--- config.mk ---
export PLATFORM = ihp-sg13g2
export DESIGN_NAME = cnn_layer_sched
export DESIGN_NICKNAME = d
export VERILOG_FILES = /design/src/rtl/cnn_layer_sched.sv
export SDC_FILE = /design/constraint.sdc
export NUM_CORES = 1
export LEC_CHECK = 0
export ABC_AREA = 1
export BUFFER_PORTS_ARGS = -buffer_cell sg13g2_buf_1
export CORE_MARGIN = 35
export CORE_UTILIZATION = 47
export CTS_BUF_LIST = sg13g2_buf_8 sg13g2_buf_16
export DETAILED_ROUTE_END_ITERATION = 8
export PLACE_DENSITY = 0.68
export SYNTH_ARGS = -nofsm -noshare
export SYNTH_HDL_FRONTEND = slang
export SYNTH_SLANG_ARGS = --single-unit
export TNS_END_PERCENT = 5
--- constraint.sdc ---
create_clock -name clk -period 2.05 [get_ports clk]
set_input_delay 0.41 -clock clk [delete_from_list [all_inputs] [get_ports clk]]
set_output_delay 0.41 -clock clk [all_outputs]
set_load 0.05 [all_outputs]
--- src/rtl/cnn_layer_sched.sv ---
// Layer scheduler: queues host descriptors and sequences them through the CNN accelerator.
// Optional watchdog on RUN/POOL enabled by defining CNN_SCHED_TIMEOUT_EN.
module cnn_layer_sched #(
   parameter int DEPTH   = 4,
   parameter int OPW     = 14,
   parameter int CLR_CYC = 2,
   parameter int TMO_W   = 16
) (
   input  logic           clk,
   input  logic           nrst,
   input  logic [OPW-1:0] desc_i,
   input  logic           desc_vld_i,
   output logic           desc_rdy_o,
   input  logic           go_i,
   input  logic           abort_i,
   input  logic           conv_finish_i,
   input  logic           pool_finish_i,
   output logic [OPW-1:0] op_code_o,
   output logic           acc_nrst_o,
   output logic           busy_o,
   output logic           done_o,
   output logic           err_o,
   output logic [7:0]     layer_cnt_o
);

   localparam int AW  = $clog2(DEPTH);
   localparam int CW  = AW + 1;
   localparam int CCW = (CLR_CYC > 1) ? $clog2(CLR_CYC) : 1;

   localparam logic [2:0] MODE_CONV = 3'b001;
   localparam logic [2:0] MODE_POOL = 3'b010;

   typedef enum logic [2:0] {
      S_IDLE,
      S_CLR,
      S_RUN,
      S_POOL,
      S_NEXT,
      S_ERR
   } state_t;

   state_t         state, nxt;
   logic [OPW-1:0] mem [DEPTH];
   logic [AW-1:0]  wr_ptr, rd_ptr;
   logic [CW-1:0]  cnt, cnt_nxt;
   logic [2:0]     mode;
   logic [CCW-1:0] clr_cnt;
   logic           empty, full, push, pop, flush, done_nxt, go_acc, tmo, legal;

   assign empty = (cnt == '0);
   assign full  = (cnt == CW'(DEPTH));
   assign push  = desc_vld_i && !full;
   assign legal = (mode == MODE_CONV) || (mode == MODE_POOL);

`ifdef CNN_SCHED_TIMEOUT_EN
   logic [TMO_W-1:0] wdog;
   logic [TMO_W-1:0] wdog_inc;

   assign wdog_inc = wdog + TMO_W'(1);
   assign tmo      = &wdog_inc;

   always_ff @(posedge clk) begin
      if (!nrst)
         wdog <= '0;
      else if (pop)
         wdog <= '0;
      else if (state == S_RUN || state == S_POOL)
         wdog <= wdog_inc;
   end
`else
   assign tmo = 1'b0;
`endif

   always_comb begin
      nxt      = state;
      done_nxt = 1'b0;
      flush    = 1'b0;
      go_acc   = 1'b0;
      case (state)
         S_IDLE: begin
            if (go_i && !empty) begin
               nxt    = S_CLR;
               go_acc = 1'b1;
            end
         end
         S_CLR: begin
            // finish levels are deliberately not looked at here: they may be stale
            if (clr_cnt == CCW'(CLR_CYC - 1))
               nxt = legal ? S_RUN : S_ERR;
         end
         S_RUN: begin
            if (conv_finish_i)
               nxt = (mode == MODE_POOL) ? S_POOL : S_NEXT;
            else if (tmo)
               nxt = S_ERR;
         end
         S_POOL: begin
            if (pool_finish_i)
               nxt = S_NEXT;
            else if (tmo)
               nxt = S_ERR;
         end
         S_NEXT: begin
            if (!empty) begin
               nxt = S_CLR;
            end else begin
               nxt      = S_IDLE;
               done_nxt = 1'b1;
            end
         end
         S_ERR: begin
            nxt      = S_IDLE;
            flush    = 1'b1;
            done_nxt = 1'b1;
         end
         default: nxt = S_IDLE;
      endcase
      if (abort_i) begin
         nxt      = S_IDLE;
         flush    = 1'b1;
         done_nxt = 1'b0;
         go_acc   = 1'b0;
      end
   end

   assign pop = (nxt == S_CLR) && (state != S_CLR);

   always_comb begin
      if (flush)
         cnt_nxt = '0;
      else
         cnt_nxt = cnt + CW'(push) - CW'(pop);
   end

   // storage needs no reset: occupancy and pointers decide what is valid
   always_ff @(posedge clk) begin
      if (push)
         mem[wr_ptr] <= desc_i;
   end

   always_ff @(posedge clk) begin
      if (!nrst) begin
         state       <= S_IDLE;
         wr_ptr      <= '0;
         rd_ptr      <= '0;
         cnt         <= '0;
         mode        <= '0;
         clr_cnt     <= '0;
         desc_rdy_o  <= 1'b1;
         op_code_o   <= '0;
         acc_nrst_o  <= 1'b0;
         busy_o      <= 1'b0;
         done_o      <= 1'b0;
         err_o       <= 1'b0;
         layer_cnt_o <= '0;
      end else begin
         state      <= nxt;
         cnt        <= cnt_nxt;
         desc_rdy_o <= (cnt_nxt != CW'(DEPTH));
         if (flush) begin
            wr_ptr <= '0;
            rd_ptr <= '0;
         end else begin
            if (push) wr_ptr <= wr_ptr + AW'(1);
            if (pop)  rd_ptr <= rd_ptr + AW'(1);
         end

         if (pop)
            clr_cnt <= '0;
         else if (state == S_CLR)
            clr_cnt <= clr_cnt + CCW'(1);

         if (pop) begin
            op_code_o <= mem[rd_ptr];
            mode      <= mem[rd_ptr][2:0];
         end else if (nxt == S_IDLE) begin
            op_code_o <= '0;
         end

         // abort forces one low cycle on the accelerator reset even though we land in IDLE
         acc_nrst_o <= !((nxt == S_CLR) || (abort_i && state != S_IDLE));
         // busy stays up through the done pulse so the host sees done before busy drops
         busy_o     <= (nxt != S_IDLE) || done_nxt;
         done_o     <= done_nxt;

         if (go_acc)
            err_o <= 1'b0;
         else if (nxt == S_ERR)
            err_o <= 1'b1;

         if (go_acc)
            layer_cnt_o <= '0;
         else if (state == S_NEXT && !abort_i && layer_cnt_o != 8'hFF)
            layer_cnt_o <= layer_cnt_o + 8'd1;
      end
   end

endmodule

--- ihp-sg13g2_excerpts/config.mk ---
# From ihp-sg13g2/config.mk (excerpt)
# The design's config.mk overrides what is set with ?=.
export DONT_USE_CELLS += \
sg13g2_lgcp_1 \
sg13g2_sighold \
sg13g2_slgcp_1 \
sg13g2_dfrbp_2
export MIN_ROUTING_LAYER    ?= Metal2
export MAX_ROUTING_LAYER    ?= Metal5
--- ihp-sg13g2_excerpts/tech.lef ---
# From ihp-sg13g2/lef/sg13g2_tech.lef (excerpt)
LAYER Metal1
  TYPE ROUTING ;
  DIRECTION HORIZONTAL ;
  PITCH 0.42 ;
  WIDTH 0.16 ;
END Metal1
LAYER Metal2
  TYPE ROUTING ;
  DIRECTION VERTICAL ;
  PITCH 0.48 ;
  WIDTH 0.20 ;
END Metal2
LAYER Metal3
  TYPE ROUTING ;
  DIRECTION HORIZONTAL ;
  PITCH 0.42 ;
  WIDTH 0.20 ;
END Metal3
LAYER Metal4
  TYPE ROUTING ;
  DIRECTION VERTICAL ;
  PITCH 0.48 ;
  WIDTH 0.20 ;
END Metal4
LAYER Metal5
  TYPE ROUTING ;
  DIRECTION HORIZONTAL ;
  PITCH 0.42 ;
  WIDTH 0.20 ;
END Metal5
# From ihp-sg13g2/lef/sg13g2_stdcell.lef (excerpt)
SITE CoreSite
  CLASS CORE ;
  SIZE 0.48 BY 3.78 ;
END CoreSite
--- ihp-sg13g2_excerpts/setRC.tcl ---
# From ihp-sg13g2/setRC.tcl (excerpt)
# Resistance in kohm and capacitance in pF, per um of wire. Final timing uses extracted values instead.
set_layer_rc -layer Metal2 -resistance 2.53519E-03 -capacitance 1.69121E-04
set_layer_rc -layer Metal3 -resistance 1.54329E-03 -capacitance 1.82832E-04
set_layer_rc -layer Metal4 -resistance 6.31424E-04 -capacitance 1.66454E-04
set_layer_rc -layer Metal5 -resistance 6.84051E-04 -capacitance 8.57431E-05
set_wire_rc -signal -resistance 2.07259E-03 -capacitance 1.73072E-04
set_wire_rc -clock -resistance 2.48603E-03 -capacitance 1.44812E-04
--- ihp-sg13g2_excerpts/cells.lib ---
/* An excerpt, not the whole library; the values are those that the flow read. Cells: for some kinds
   of gate, the type with the most total area after synthesis (run 1). It also covers part of the
   worst setup path after synthesis (run 1). Some of that path's arcs have their delay table, in
   full. Everything else is left out. */
/* ihp-sg13g2/lib/sg13g2_stdcell_typ_1p20V_25C.lib */
library (sg13g2_stdcell_typ_1p20V_25C) {
  delay_model : table_lookup;
  capacitive_load_unit (1,pf);
  leakage_power_unit : "1pW";
  time_unit : "1ns";
  voltage_unit : "1V";
  nom_temperature : 25;
  nom_voltage : 1.2;
  operating_conditions (sg13g2_stdcell_typ_1p20V_25C) {
    process : 1;
    temperature : 25;
    voltage : 1.2;
  }
  lu_table_template (TIMING_DELAY_7x7ds1) {
    variable_1 : input_net_transition;
    variable_2 : total_output_net_capacitance;
  }
  cell (sg13g2_a21oi_1) {
    area : 9.072;
    cell_leakage_power : 114.477;
    pin (Y) {
      direction : "output";
      function : "!((A1*A2)+B1)";
      max_capacitance : 0.3;
    }
    pin (A1) {
      direction : "input";
      capacitance : 0.00301392;
    }
    pin (A2) {
      direction : "input";
      capacitance : 0.00304949;
    }
    pin (B1) {
      direction : "input";
      capacitance : 0.00287829;
    }
  }
  cell (sg13g2_dfrbpq_1) {
    area : 48.9888;
    cell_leakage_power : 510.516;
    pin (Q) {
      direction : "output";
      function : "IQ";
      max_capacitance : 0.3;
    }
    pin (CLK) {
      direction : "input";
      capacitance : 0.00276968;
    }
    pin (D) {
      direction : "input";
      capacitance : 0.00141962;
    }
    pin (RESET_B) {
      direction : "input";
      capacitance : 0.00508666;
    }
    ff (IQ,IQN) {
      clear : "RESET_B'";
      clocked_on : "CLK";
      next_state : "D";
    }
  }
  cell (sg13g2_inv_1) {
    area : 5.4432;
    cell_leakage_power : 63.0032;
    pin (Y) {
      direction : "output";
      function : "!(A)";
      max_capacitance : 0.3;
    }
    pin (A) {
      direction : "input";
      capacitance : 0.00286745;
    }
  }
  cell (sg13g2_nand2_1) {
    area : 7.2576;
    cell_leakage_power : 81.2456;
    pin (Y) {
      direction : "output";
      function : "!(A*B)";
      max_capacitance : 0.3;
    }
    pin (A) {
      direction : "input";
      capacitance : 0.00288593;
    }
    pin (B) {
      direction : "input";
      capacitance : 0.00297812;
    }
  }
  cell (sg13g2_nand3_1) {
    area : 9.072;
    pin (Y) {
      direction : "output";
      function : "!(A*B*C)";
      max_capacitance : 0.3;
      timing () {
        related_pin : "C";
        timing_sense : negative_unate;
        timing_type : combinational;
        cell_fall (TIMING_DELAY_7x7ds1) {
          index_1 ("0.0186, 0.0966, 0.174, 0.3294, 0.6408, 1.263, 2.5074");
          index_2 ("0.001, 0.0234, 0.039, 0.0648, 0.108, 0.18, 0.3");
          values ( \
            "0.0571511, 0.192513, 0.285443, 0.439264, 0.696317, 1.12471, 1.839", \
            "0.0828929, 0.223763, 0.317191, 0.471129, 0.728545, 1.15743, 1.87152", \
            "0.099889, 0.250183, 0.344842, 0.499122, 0.756678, 1.18554, 1.8998", \
            "0.123249, 0.295429, 0.395541, 0.55316, 0.811579, 1.24064, 1.95658", \
            "0.153729, 0.37037, 0.482429, 0.65214, 0.919915, 1.35218, 2.06685", \
            "0.191117, 0.4857, 0.621321, 0.817591, 1.11162, 1.56554, 2.29138", \
            "0.248953, 0.650458, 0.832689, 1.07665, 1.42319, 1.93123, 2.70611" \
          );
        }
      }
    }
    pin (A) {
      direction : "input";
      capacitance : 0.00287977;
    }
    pin (B) {
      direction : "input";
      capacitance : 0.00300949;
    }
    pin (C) {
      direction : "input";
      capacitance : 0.00297917;
    }
  }
  cell (sg13g2_nor2b_2) {
    area : 12.7008;
    pin (Y) {
      direction : "output";
      function : "!(A+!B_N)";
      max_capacitance : 0.6;
      timing () {
        related_pin : "A";
        timing_sense : negative_unate;
        timing_type : combinational;
        cell_rise (TIMING_DELAY_7x7ds1) {
          index_1 ("0.0186, 0.0966, 0.174, 0.3294, 0.6408, 1.263, 2.5074");
          index_2 ("0.001, 0.0468, 0.078, 0.1296, 0.216, 0.36, 0.6");
          values ( \
            "0.0307219, 0.166918, 0.257092, 0.405377, 0.653767, 1.06762, 1.75655", \
            "0.0513053, 0.202243, 0.292557, 0.441398, 0.690123, 1.10406, 1.79484", \
            "0.0617032, 0.235822, 0.327424, 0.476224, 0.724669, 1.13937, 1.82792", \
            "0.0761514, 0.293664, 0.394833, 0.548381, 0.797729, 1.21153, 1.90119", \
            "0.0947806, 0.380969, 0.505954, 0.681406, 0.944173, 1.36145, 2.05083", \
            "0.118572, 0.500238, 0.662401, 0.883606, 1.19224, 1.64553, 2.34493", \
            "0.148311, 0.654464, 0.874507, 1.16672, 1.56439, 2.11179, 2.89584" \
          );
        }
      }
    }
    pin (A) {
      direction : "input";
      capacitance : 0.00567165;
    }
    pin (B_N) {
      direction : "input";
      capacitance : 0.00268047;
    }
  }
  cell (sg13g2_o21ai_1) {
    area : 9.072;
    cell_leakage_power : 126.64;
    pin (Y) {
      direction : "output";
      function : "!((A1+A2)*B1)";
      max_capacitance : 0.3;
    }
    pin (A1) {
      direction : "input";
      capacitance : 0.00337155;
    }
    pin (A2) {
      direction : "input";
      capacitance : 0.0033406;
    }
    pin (B1) {
      direction : "input";
      capacitance : 0.00320963;
    }
  }
}
# After elaboration in Yosys (flattened, before gate mapping)
# Memories as Yosys holds them, arrays and structs flattened. A register that Yosys moved wholly into a read port is not among the register bits.
# Cells that the tools add are included.
[totals]
memories = 1
inputBits = 21
output_inout_bits = 27
ram_bits = 56
word_cells = 80
ff_bits = 41
[memory_table]
columns = ["name", "depth", "word_bits", "rd", "rd_clocked_by_memory_dff", "wr", "line_no", "text"]
rows = [
  ["mem", 4, 14, 1, 1, 1, "43", "logic [OPW-1:0] mem [DEPTH];"],
]
[op_classes]
eq_ne = 13
add_sub_neg = 6
muxes = 24
n_reduce_logical = 22
bitwise_logic = 1
[op_table]
columns = ["cell", "count"]
rows = [
  ["$mux 14", 2],
  ["$mux 3", 8],
  ["$pmux 3 s5", 1],
  ["$eq 3x3->1 const B", 4],
  ["$mux 1", 10],
  ["$eq 3x1->1 const B", 3],
  ["$eq 3x2->1 const B", 3],
  ["$logic_not 3->1", 3],
  ["$add 8x1->8 const B", 1],
  ["$ne 8x8->1 const B", 1],
  ["$logic_and 1x1->1", 6],
  ["$reduce_bool 3->1", 2],
  ["$reduce_or 2->1", 3],
  ["$add 2x1->2 const B", 2],
  ["$logic_not 1->1", 4],
  ["$mux 2", 2],
  ["$add 3x1->3", 1],
  ["$logic_or 1x1->1", 3],
  ["$ne 3x1->1 const B", 1],
  ["$ne 3x3->1 const B", 1],
  ["$sub 3x1->3", 1],
  ["$pmux 1 s2", 1],
  ["$reduce_bool 2->1", 1],
  ["$add 1x1->1 const B", 1],
  ["$not 1->1", 1],
]

# Logic depth before layout (Yosys ltp)
# Gate-level depths: netlist (run 1).
[depth]
depth_word = 11
ltp_mapped = 18
depth_no_buf = 17

# Least setup slack after synthesis (run 1)
# No wires, ideal clock.
[synth_timing]
path_kind = "input to register"
startpoint = "in conv_finish_i"
endpoint = "reg desc_rdy_o"
setup_time_ns = 0.125
cell_stages = 14
arrival_time_ns = 1.418
setup_slack_ns = 0.507
path_buffers = 0
required_time_ns = 1.925
path_cell_list = "inv_1 > nor2_1 > nor2_1 > nor2_1 > nand2b_2 > inv_2 > nand3_1 > nor2_2 > nand3_1 > xnor2_1 > nand2_2 > nor2b_2 > nor2b_2 > nand3_1"
[synth_between]
elab_chain_len = 8
[synth_lines]
columns = ["element", "line_no", "text"]
rows = [
  ["start, declared", "16", "input logic conv_finish_i,"],
  ["$mux 3", "92", "if (conv_finish_i)"],
  ["$pmux 3 s5", "79", "case (state)"],
  ["$mux 3", "118", "if (abort_i) begin"],
  ["$eq 3x1->1", "126", "assign pop = (nxt == S_CLR) && (state != S_CLR);"],
  ["$logic_and 1x1->1", "126", ""],
  ["$sub 3x1->3", "132", "cnt_nxt = cnt + CW'(push) - CW'(pop);"],
  ["$mux 3", "129", "if (flush)"],
  ["$ne 3x3->1", "159", "desc_rdy_o <= (cnt_nxt != CW'(DEPTH));"],
  ["end signal, assigned", "159", ""],
  ["end, declared", "13", "output logic desc_rdy_o,"],
]
# No other way between the ends.
# A chain may end at the register's enable or synchronous reset.

# Worst setup path in the final report (run 1)
[layout_timing]
startpoint = "reg state[0]"
endpoint = "reg desc_rdy_o"
[layout_between]
elab_chain_len = 8
elab_cells_between_ends = 20
classes_between = "add/sub (1); eq/ne (8); mux (9); reduce/logical (2)"
[layout_lines]
columns = ["element", "line_no", "text"]
rows = [
  ["start, declared", "42", "state_t state, nxt;"],
  ["start signal, assigned", "157", "state <= nxt;"],
  ["$eq 3x3->1 (tied with other cells)", "79", ""],
  ["$pmux 3 s5", "79", ""],
  ["$mux 3", "118", ""],
  ["$eq 3x1->1", "126", ""],
  ["$logic_and 1x1->1", "126", ""],
  ["$sub 3x1->3", "132", ""],
  ["$mux 3 *", "129", ""],
  ["$ne 3x3->1 *", "159", ""],
]
# Every way passes the cells marked *; elsewhere a longest branch is shown, timed or not.

# Cells and area after synthesis (run 1), for the excerpt's cell types
[synth_cell_usage]
columns = ["cell_type", "count", "total_area_um2"]
rows = [
  ["dfrbpq_1", 99, 4849.9],
  ["o21ai_1", 80, 725.8],
  ["nand2_1", 94, 682.2],
  ["a21oi_1", 39, 353.8],
  ["inv_1", 57, 310.3],
  ["nand3_1", 31, 281.2],
  ["nor2b_2", 2, 25.4],
  ["other types (25)", 154, 1489.6],
  ["total", 556, 8718.2],
]

# Cell delays on the worst setup path before layout (run 1)
# No wires, ideal clock.
[synth_path_start]
path_kind = "input to register"
port_arrival_ns = 0.4100
[synth_arcs]
columns = ["cell_type", "pins", "edge_in_out", "input_slew_ns", "fanout", "output_load_pF", "arc_delay_ns", "t_out_ns"]
rows = [
  ["inv_1", "A to Y", "rise to fall", 0.0000, 2, 0.0061, 0.0257, 0.4357],
  ["nor2_1", "A to Y", "fall to rise", 0.0216, 1, 0.0030, 0.0546, 0.4902],
  ["nor2_1", "B to Y", "rise to fall", 0.0482, 1, 0.0028, 0.0350, 0.5253],
  ["nor2_1", "B to Y", "fall to rise", 0.0225, 1, 0.0057, 0.0645, 0.5898],
  ["nand2b_2", "B to Y", "rise to fall", 0.0658, 3, 0.0142, 0.0730, 0.6628],
  ["inv_2", "A to Y", "fall to rise", 0.0617, 2, 0.0061, 0.0356, 0.6984],
  ["nand3_1", "C to Y", "rise to fall", 0.0280, 2, 0.0109, 0.1201, 0.8185],
  ["nor2_2", "B to Y", "fall to rise", 0.1142, 2, 0.0059, 0.0728, 0.8913],
  ["nand3_1", "A to Y", "rise to fall", 0.0592, 4, 0.0138, 0.1383, 1.0296],
  ["xnor2_1", "B to Y", "fall to rise", 0.1389, 1, 0.0060, 0.1182, 1.1478],
  ["nand2_2", "B to Y", "rise to fall", 0.0970, 3, 0.0083, 0.0755, 1.2233],
  ["nor2b_2", "B_N to Y", "fall to fall", 0.0485, 2, 0.0081, 0.0934, 1.3167],
  ["nor2b_2", "A to Y", "fall to rise", 0.0310, 1, 0.0031, 0.0404, 1.3571],
  ["nand3_1", "B to Y", "rise to fall", 0.0334, 1, 0.0014, 0.0609, 1.4180],
]
[synth_path_end]
arrival_time_ns = 1.4180
required_time_ns = 1.9248
setup_slack_ns = 0.5068

==> Implementation_results.wiki, run 1 <==
{| class="wikitable"
! Metric !! Value
|-
| Outcome || finished, violations left
|-
| Violated checks || fanout limit
|-
| Core Rows || 35
|-
| Clock buffer count from CTS || 17
|-
| Count of final hold-check violations || 0
|-
| Initial antenna violation count || 0
|-
| Post-layout instance count excluding filler cells || 733
|-
| Library cell with the largest summed area after synthesis || dfrbpq_1
|-
| Global-route total usage across every layer || 5.21%
|-
| R2R Path End || desc_rdy_o
|-
| Sw Ratio || 16.9%
|-
| Min setup slack post-route || 0.279 ns
|-
| Fraction of final layout cells with drive strength greater than 1 || 5.73%
|-
| Register-to-register path setup slack || 0.28 ns
|-
| Final clock skew || 0.00766 ns
|-
| Top Family by Delay on Critical Path || simple AND/OR/NAND/NOR gates
|-
| Via count of the first global-routing pass || 4057
|-
| Synthesized area || 8720 um2
|-
| Synth cell count leaders || dfrbpq_1, nand2_1, o21ai_1
|-
| Number of sinks on the clock net || 99
|-
| Worst r2r src || state[0]
|-
| Termination of the worst setup path || desc_rdy_o
|-
| Relative contribution of combinational cells to total power || 6.2%
|-
| Fraction of post-synthesis cell area in the top cell type by area || 55.6%
|-
| Critical-path cell list || nand2_2, nor2_2, inv_4, nor2_2, nor2_1, nand3_1, nand3_1, nor3_2, nand3_1, nand2_1, nand2_1, nand2_2, nor2b_2, nor2b_2, nand3_1
|-
| Synth Flop Type || dfrbpq_1
|-
| Number of nets still failing antenna checks after routing || 0
|-
| Worst slew margin || 81.3%
|-
| Most Frequent Cell on Critical Path || nand3_1
|-
| Number of gates on the worst path with buffers counted || 15
|-
| Power Density || 473 nW/um2
|-
| Required time at the worst-slack endpoint || 2.21 ns
|-
| Y dimension of the die || 206 um
|-
| Setup-failing EPs final || 0
|-
| Inserted Diodes || 0
|-
| Length in cells of the worst reg-to-reg path || 15
|-
| Total vias in the final route || 3903
|-
| Die area || 42500 um2
|-
| Count of mapped cells out of synthesis || 556
|-
| Tapcells inserted || 0
|-
| Area after detailed placement || 9730 um2
|-
| Detailed-placement wirelength estimate || 12300 um
|-
| Initial Util || 48.5%
|-
| Final nets || 743
|-
| Top-level port count || 48
|-
| Setup Buffers After CTS || 0
|-
| Buffers from clock root to sink, at most || 2
|-
| TNS Setup || 0 ns
|-
| Max-Cap Viols || 0
|-
| Via-per-instance ratio || 5.32
|-
| Area inside the core boundary || 18000 um2
|-
| Maximum level of the CTS H-tree || 4
|-
| Maximum number of pins on one net before global-route repair || 17
|-
| Clock Latency Late Sink || 0.30 ns
|-
| IO Port Bufs || 47
|-
| Maximum frequency from static timing analysis || 0.565 GHz
|-
| DIE WIDTH || 206 um
|-
| First-pass GRT wire length || 25600 um
|-
| TritonCTS clock tree || done
|-
| Unrepaired setup endpoints after global routing || false
|-
| Syn avg cell area || 15.7 um2
|-
| Root cell of the clock tree || buf_8
|-
| Maximum cell stage delay along the critical path || 0.28 ns
|-
| Sw power || 0.842 mW
|-
| Crit-path max FO || 8
|-
| CTS-repair resized insts || 0
|-
| Library cells used by synthesis || 32
|-
| Growth of design area from synthesis to finish || 21.0%
|-
| Flip-flop and latch count after synthesis || 99
|-
| Arrival time of the worst setup path || 1.93 ns
|-
| Nature of the critical path startpoint || flip-flop
|-
| Buffer and inverter count on the worst path || 1
|-
| Count of TritonRoute iterations in the first routing pass || 4
|-
| Remaining global-route overflow || 0
|-
| Portion of the clock cycle consumed by the worst path in the final layout || 86.4%
|-
| Worst-Margin Slew || 0.469 ns
|-
| Drt initial violations || 162
|-
| Leakage power || 510 nW
|-
| Standard cell with the maximum stage delay on the critical path || dfrbpq_1
|-
| Slew Viols, Final || 0
|-
| Final wirelength || 15900 um
|-
| DP Worst Slack || 0.185 ns
|-
| Count of synthesis-stage warnings from yosys || 1
|-
| Avg WL per Cell || 21.7 um
|-
| Clock transition time at the flip-flop clock pins of the worst setup and hold paths || 0.03 ns
|-
| Cell with the most instances after synthesis || dfrbpq_1
|-
| Internal power || 4.15 mW
|-
| Worst vdd ir || 0.00474 V
|-
| Number of fill cells || 988
|-
| Post-route cell area || 10600 um2
|-
| Total instance count after detailed placement || 703
|-
| Clock share of power || 35.6%
|-
| Leading cell types by total area after synthesis || dfrbpq_1, o21ai_1, nand2_1
|-
| Final period demand of the worst path || 1.77 ns
|-
| Type of the most critical hold path || flip-flop to flip-flop
|-
| CTS Hold Buffers Added || 0
|-
| Kind of end point of the critical path || flip-flop
|-
| Share of the yosys chip area belonging to registers || 55.6%
|-
| Worst Setup SP || state[0]
|-
| Type of the worst setup path || flip-flop to flip-flop
|-
| Final Wtd Congestion || 0.510
|-
| Flop pwr share || 58.3%
|-
| Max-fanout violation count || 1
|-
| Residual DRC count || 0
|}
through the flow:
stage	hold WS [ns]	total power [mW]	utilization (%)
final	0.288	4.99	58.7
after CTS	0.288	5.02	58.7
after global placement	0.275	3.22	54.1
after floorplan	0.266	3.15	-
after global routing	0.301	5.15	58.7
after detailed placement	0.279	3.24	54.1
layer usage:
layer / vias to the layer above / routed length, um / GRT usage (%) / share of wire, %
Metal5: - / 0 / 0 / 0
Metal4: 0 / 312 / 0 / 2.0
Metal3: 69 / 6860 / 8.21 / 43
Metal2: 1710 / 8720 / 13.2 / 55
Metal1: 2124 / - / - / -
kinds of logic after synthesis:
group,after synthesis,synth area share [%]
compound gates,131,14.1
other cells,1,0.0832
flops,99,55.6
mux,1,0.208
buf+inv,93,7.43
xor+xnor,4,0.666
simple gates,227,21.9
worst min-delay path by stage:
stage	endpoint	cells after the start	startpoint	slack, ns
2_1_floorplan	mem[0][0]	2	mem[0][0]	0.27
3_3_place_gp	mem[2][7]	2	mem[2][7]	0.28
3_5_place_dp	mem[2][6]	2	mem[2][6]	0.28
4_1_cts	mem[2][6]	2	mem[2][6]	0.29
5_1_grt	mem[1][8]	2	mem[1][8]	0.30
6_report	mem[2][6]	2	mem[2][6]	0.29
worst min-delay path, stage by stage, from the launching register on:
cell	delay (ns)
dfrbpq_1	0.17
nand2_1	0.04
o21ai_1	0.04
power groups by stage:
stage          Sequential (mW)  Combinational [mW]  Clock [mW]
2_1_floorplan             2.93               0.226           0
3_3_place_gp              2.93               0.294           0
3_5_place_dp              2.93               0.302           0
4_1_cts                   2.91               0.305        1.80
5_1_grt                   2.92               0.354        1.88
6_report                  2.91               0.307        1.78
flip-flops by register name, summed over array words and instances (netlist names), named ones only:
signal       flops
rd_ptr           2
mode             3
acc_nrst_o       1
op_code_o       14
cnt              3
state            3
desc_rdy_o       1
done_o           1
err_o            1
wr_ptr           2
mem             56
layer_cnt_o      8
clr_cnt          1
busy_o           1
placed cells by master, fill, tap and decap left out, types with 2 or more instances in the layout:
cell type,count
o21ai_1,80
inv_1,70
nand2_2,6
nor3_2,5
nand2b_1,24
nor3_1,15
buf_16,16
inv_2,3
nand3_1,31
nand2_1,94
dfrbpq_1,99
tiehi,99
nor2b_1,6
buf_1,79
xnor2_1,3
a21oi_1,39
a21o_1,11
nor2_2,5
and2_1,2
nor2b_2,2
nor2_1,33
final cells by class:
| type | count | area, um2 | share of cell area (%) |
|---|---|---|---|
| clock inverter | 13 | 70.8 | 0.671 |
| timing repair buffer | 80 | 588 | 5.57 |
| clock buffer | 17 | 749 | 7.10 |
| sequential | 99 | 4850 | 46.0 |
| tie | 99 | 719 | 6.81 |
| multi-input combinational | 363 | 3210 | 30.5 |
| inverter | 62 | 361 | 3.42 |
Note: power is estimated with default switching activity, not from simulation.
==> run 2, diff against run 1 <==
CELL_PAD_IN_SITES_DETAIL_PLACEMENT = 1   (was default)
CELL_PAD_IN_SITES_GLOBAL_PLACEMENT = 2   (was default)
CORE_UTILIZATION = 39   (was 47)
PLACE_DENSITY = default   (was 0.68)
PLACE_DENSITY_LB_ADDON = 0.1   (was default)
==> Implementation_results.wiki, run 2 (synthesized netlist as in run 1, its figures left out) <==
{| class="wikitable"
! Metric !! Value
|-
| Length in cells of the worst reg-to-reg path || 14 (was 15)
|-
| Relative contribution of combinational cells to total power || 6.3% (was 6.2%)
|-
| Nature of the critical path startpoint || flip-flop (unchanged)
|-
| Die area || 48200 um2 (was 42500 um2)
|-
| Kind of end point of the critical path || flip-flop (unchanged)
|-
| Internal power || 4.15 mW (about the same)
|-
| Top-level port count || 48 (unchanged)
|-
| Detailed-placement wirelength estimate || 13800 um (was 12300 um)
|-
| Register-to-register path setup slack || 0.32 ns (was 0.28 ns)
|-
| Cell count of the worst hold path || 2 (unchanged)
|-
| Required time at the worst-slack endpoint || 2.23 ns (was 2.21 ns)
|-
| IO Port Bufs || 47 (unchanged)
|-
| Max-Cap Viols || 0 (unchanged)
|-
| Final clock skew || 0.00679 ns (was 0.00766 ns)
|-
| Number of nets still failing antenna checks after routing || 0 (unchanged)
|-
| Clock transition time at the flip-flop clock pins of the worst setup and hold paths || 0.03 ns (about the same)
|-
| Growth of design area from synthesis to finish || 21.6% (was 21.0%)
|-
| Maximum number of pins on one net before global-route repair || 17 (unchanged)
|-
| Leakage power || 654 nW (was 510 nW)
|-
| Portion of the clock cycle consumed by the worst path in the final layout || 84.4% (was 86.4%)
|-
| CTS-repair resized insts || 0 (unchanged)
|-
| Outcome || finished, violations left (unchanged)
|-
| Total vias in the final route || 3881 (was 3903)
|-
| Core Rows || 38 (was 35)
|-
| Fraction of final layout cells with drive strength greater than 1 || 5.95% (was 5.73%)
|-
| Violated checks || fanout limit (unchanged)
|-
| Number of sinks on the clock net || 99 (unchanged)
|-
| Global-route total usage across every layer || 4.92% (was 5.21%)
|-
| Via count of the first global-routing pass || 4255 (was 4057)
|-
| Worst Hold Endpoint || mem[0][0] (was mem[2][6])
|-
| Residual DRC count || 0 (unchanged)
|-
| Largest regs || mem (56), op_code_o (14), layer_cnt_o (8) (unchanged)
|-
| Number of fill cells || 1518 (was 988)
|-
| Initial Util || 40.7% (was 48.5%)
|-
| Y dimension of the die || 220 um (was 206 um)
|-
| Tapcells inserted || 0 (unchanged)
|-
| Number of flip-flops under the largest register name || 56 (unchanged)
|-
| Worst vdd ir || 0.00559 V (was 0.00474 V)
|-
| Worst r2r src || state[0] (unchanged)
|-
| Final core utilization || 49.4% (was 58.7%)
|-
| Drt initial violations || 137 (was 162)
|-
| Count of TritonRoute iterations in the first routing pass || 4 (unchanged)
|-
| Maximum level of the CTS H-tree || 4 (unchanged)
|-
| Initial antenna violation count || 0 (unchanged)
|-
| Clock Latency Late Sink || 0.30 ns (about the same)
|-
| Worst slew margin || 82.6% (was 81.3%)
|-
| Clock buffer count from CTS || 17 (unchanged)
|-
| R2R Path End || desc_rdy_o (unchanged)
|-
| Flop pwr share || 58.0% (was 58.3%)
|-
| Maximum frequency from static timing analysis || 0.578 GHz (was 0.565 GHz)
|-
| Via-per-instance ratio || 5.24 (was 5.32)
|-
| TritonCTS clock tree || done (unchanged)
|-
| Power Density || 473 nW/um2 (about the same)
|-
| Crit-path max FO || 8 (unchanged)
|-
| Worst-Margin Slew || 0.437 ns (was 0.469 ns)
|-
| Sw Ratio || 17.2% (was 16.9%)
|-
| Critical hold path startpoint || mem[0][0] (was mem[2][6])
|-
| Final Wtd Congestion || 0.482 (was 0.510)
|-
| Root cell of the clock tree || buf_8 (unchanged)
|-
| Inserted Diodes || 0 (unchanged)
|-
| Slew Viols, Final || 0 (unchanged)
|-
| Arrival time of the worst setup path || 1.91 ns (was 1.93 ns)
|-
| Sw power || 0.861 mW (was 0.842 mW)
|-
| Register with the most flip-flops || mem (unchanged)
|-
| Highest-count cells in the layout ignoring fill and taps || dfrbpq_1, tiehi, nand2_1, buf_1, o21ai_1 (was dfrbpq_1, tiehi, nand2_1, o21ai_1, buf_1)
|-
| Max-fanout violation count || 1 (unchanged)
|-
| Avg WL per Cell || 23.6 um (was 21.7 um)
|-
| Final period demand of the worst path || 1.73 ns (was 1.77 ns)
|-
| Count of final hold-check violations || 0 (unchanged)
|-
| First-pass GRT wire length || 27100 um (was 25600 um)
|-
| Wire length on Metal3 || 7850 um (was 6860 um)
|-
| Total Metal4 wirelength after detailed routing || 98 um (was 312 um)
|-
| Setup Buffers After CTS || 0 (unchanged)
|-
| TNS Setup || 0 ns (unchanged)
|-
| Setup-failing EPs final || 0 (unchanged)
|-
| Area inside the core boundary || 21400 um2 (was 18000 um2)
|-
| Metal2 WL || 9500 um (was 8720 um)
|-
| Type of the worst setup path || flip-flop to flip-flop (unchanged)
|-
| Unrepaired setup endpoints after global routing || false (unchanged)
|-
| DIE WIDTH || 220 um (was 206 um)
|-
| Remaining global-route overflow || 0 (unchanged)
|-
| Final wirelength || 17500 um (was 15900 um)
|-
| Clock share of power || 35.7% (was 35.6%)
|-
| Buffers from clock root to sink, at most || 2 (unchanged)
|-
| Type of the most critical hold path || flip-flop to flip-flop (unchanged)
|-
| Final nets || 750 (was 743)
|-
| CTS Hold Buffers Added || 0 (unchanged)
|}
run 2: changes by cell type in the layout (fill, tap and decap cells not counted), sizes merged:
cell	delta
buf	+7
run 2: stage by stage:
step | instances | instance area (um2) | power, mW | setup slack (ns) | hold slack [ns]
after floorplan | 654 | 9430 | 3.15 | 0.507 | 0.266
after global placement | 710 | 9780 | 3.23 | 0.289 | 0.275
after detailed placement | 710 | 9780 | 3.25 | 0.219 | 0.281
after CTS | 740 | 10600 | 5.06 | 0.308 | 0.291
after global routing | 740 | 10600 | 5.17 | 0.143 | 0.305
final | 740 | 10600 | 5.01 | 0.320 | 0.288
run 2: layout make-up:
cell class | count | area [um2] | area share, %
sequential | 99 | 4850 | 45.8
timing repair buffer | 87 | 637 | 6.01
clock buffer | 17 | 749 | 7.07
multi-input combinational | 363 | 3210 | 30.3
tie | 99 | 719 | 6.78
inverter | 62 | 361 | 3.41
clock inverter | 13 | 70.8 | 0.668
run 2: worst max path at each step:
stage	endpoint	slack, ns	start	depth (start not counted)
floorplan	desc_rdy_o	0.51	conv_finish_i	14
global placement	desc_rdy_o	0.29	conv_finish_i	15
detailed placement	desc_rdy_o	0.22	conv_finish_i	15
CTS	desc_rdy_o	0.31	state[0]	13
global route	desc_rdy_o	0.14	state[0]	15
finish	desc_rdy_o	0.32	state[0]	14
run 2: layer usage:
layer | vias to the layer above | share of wire, % | track usage (%)
Metal2 | 1732 | 54 | 11.9
Metal4 | 0 | 0.56 | 0
Metal5 | - | 0 | 0
Metal3 | 14 | 45 | 8.15
Metal1 | 2135 | - | -
run 2: power groups by stage:
stage / logic (mW) / clock network (mW) / registers [mW]
global route: 0.366 / 1.89 / 2.92
global placement: 0.307 / 0 / 2.93
detailed placement: 0.315 / 0 / 2.93
finish: 0.315 / 1.79 / 2.91
CTS: 0.318 / 1.83 / 2.91
floorplan: 0.226 / 0 / 2.93
run 2: worst max-delay path: stages (launching register included):
cell      delay (ns)
dfrbpq_1        0.27
nand2_2         0.12
nor2_2          0.13
inv_4           0.05
nor2_2          0.07
nor2_1          0.05
nand3_1         0.05
nand3_1         0.14
nor2_2          0.09
nand3_1         0.18
xnor2_1         0.14
nand2_2         0.09
nor2b_2         0.11
nor2b_2         0.04
nand3_1         0.07
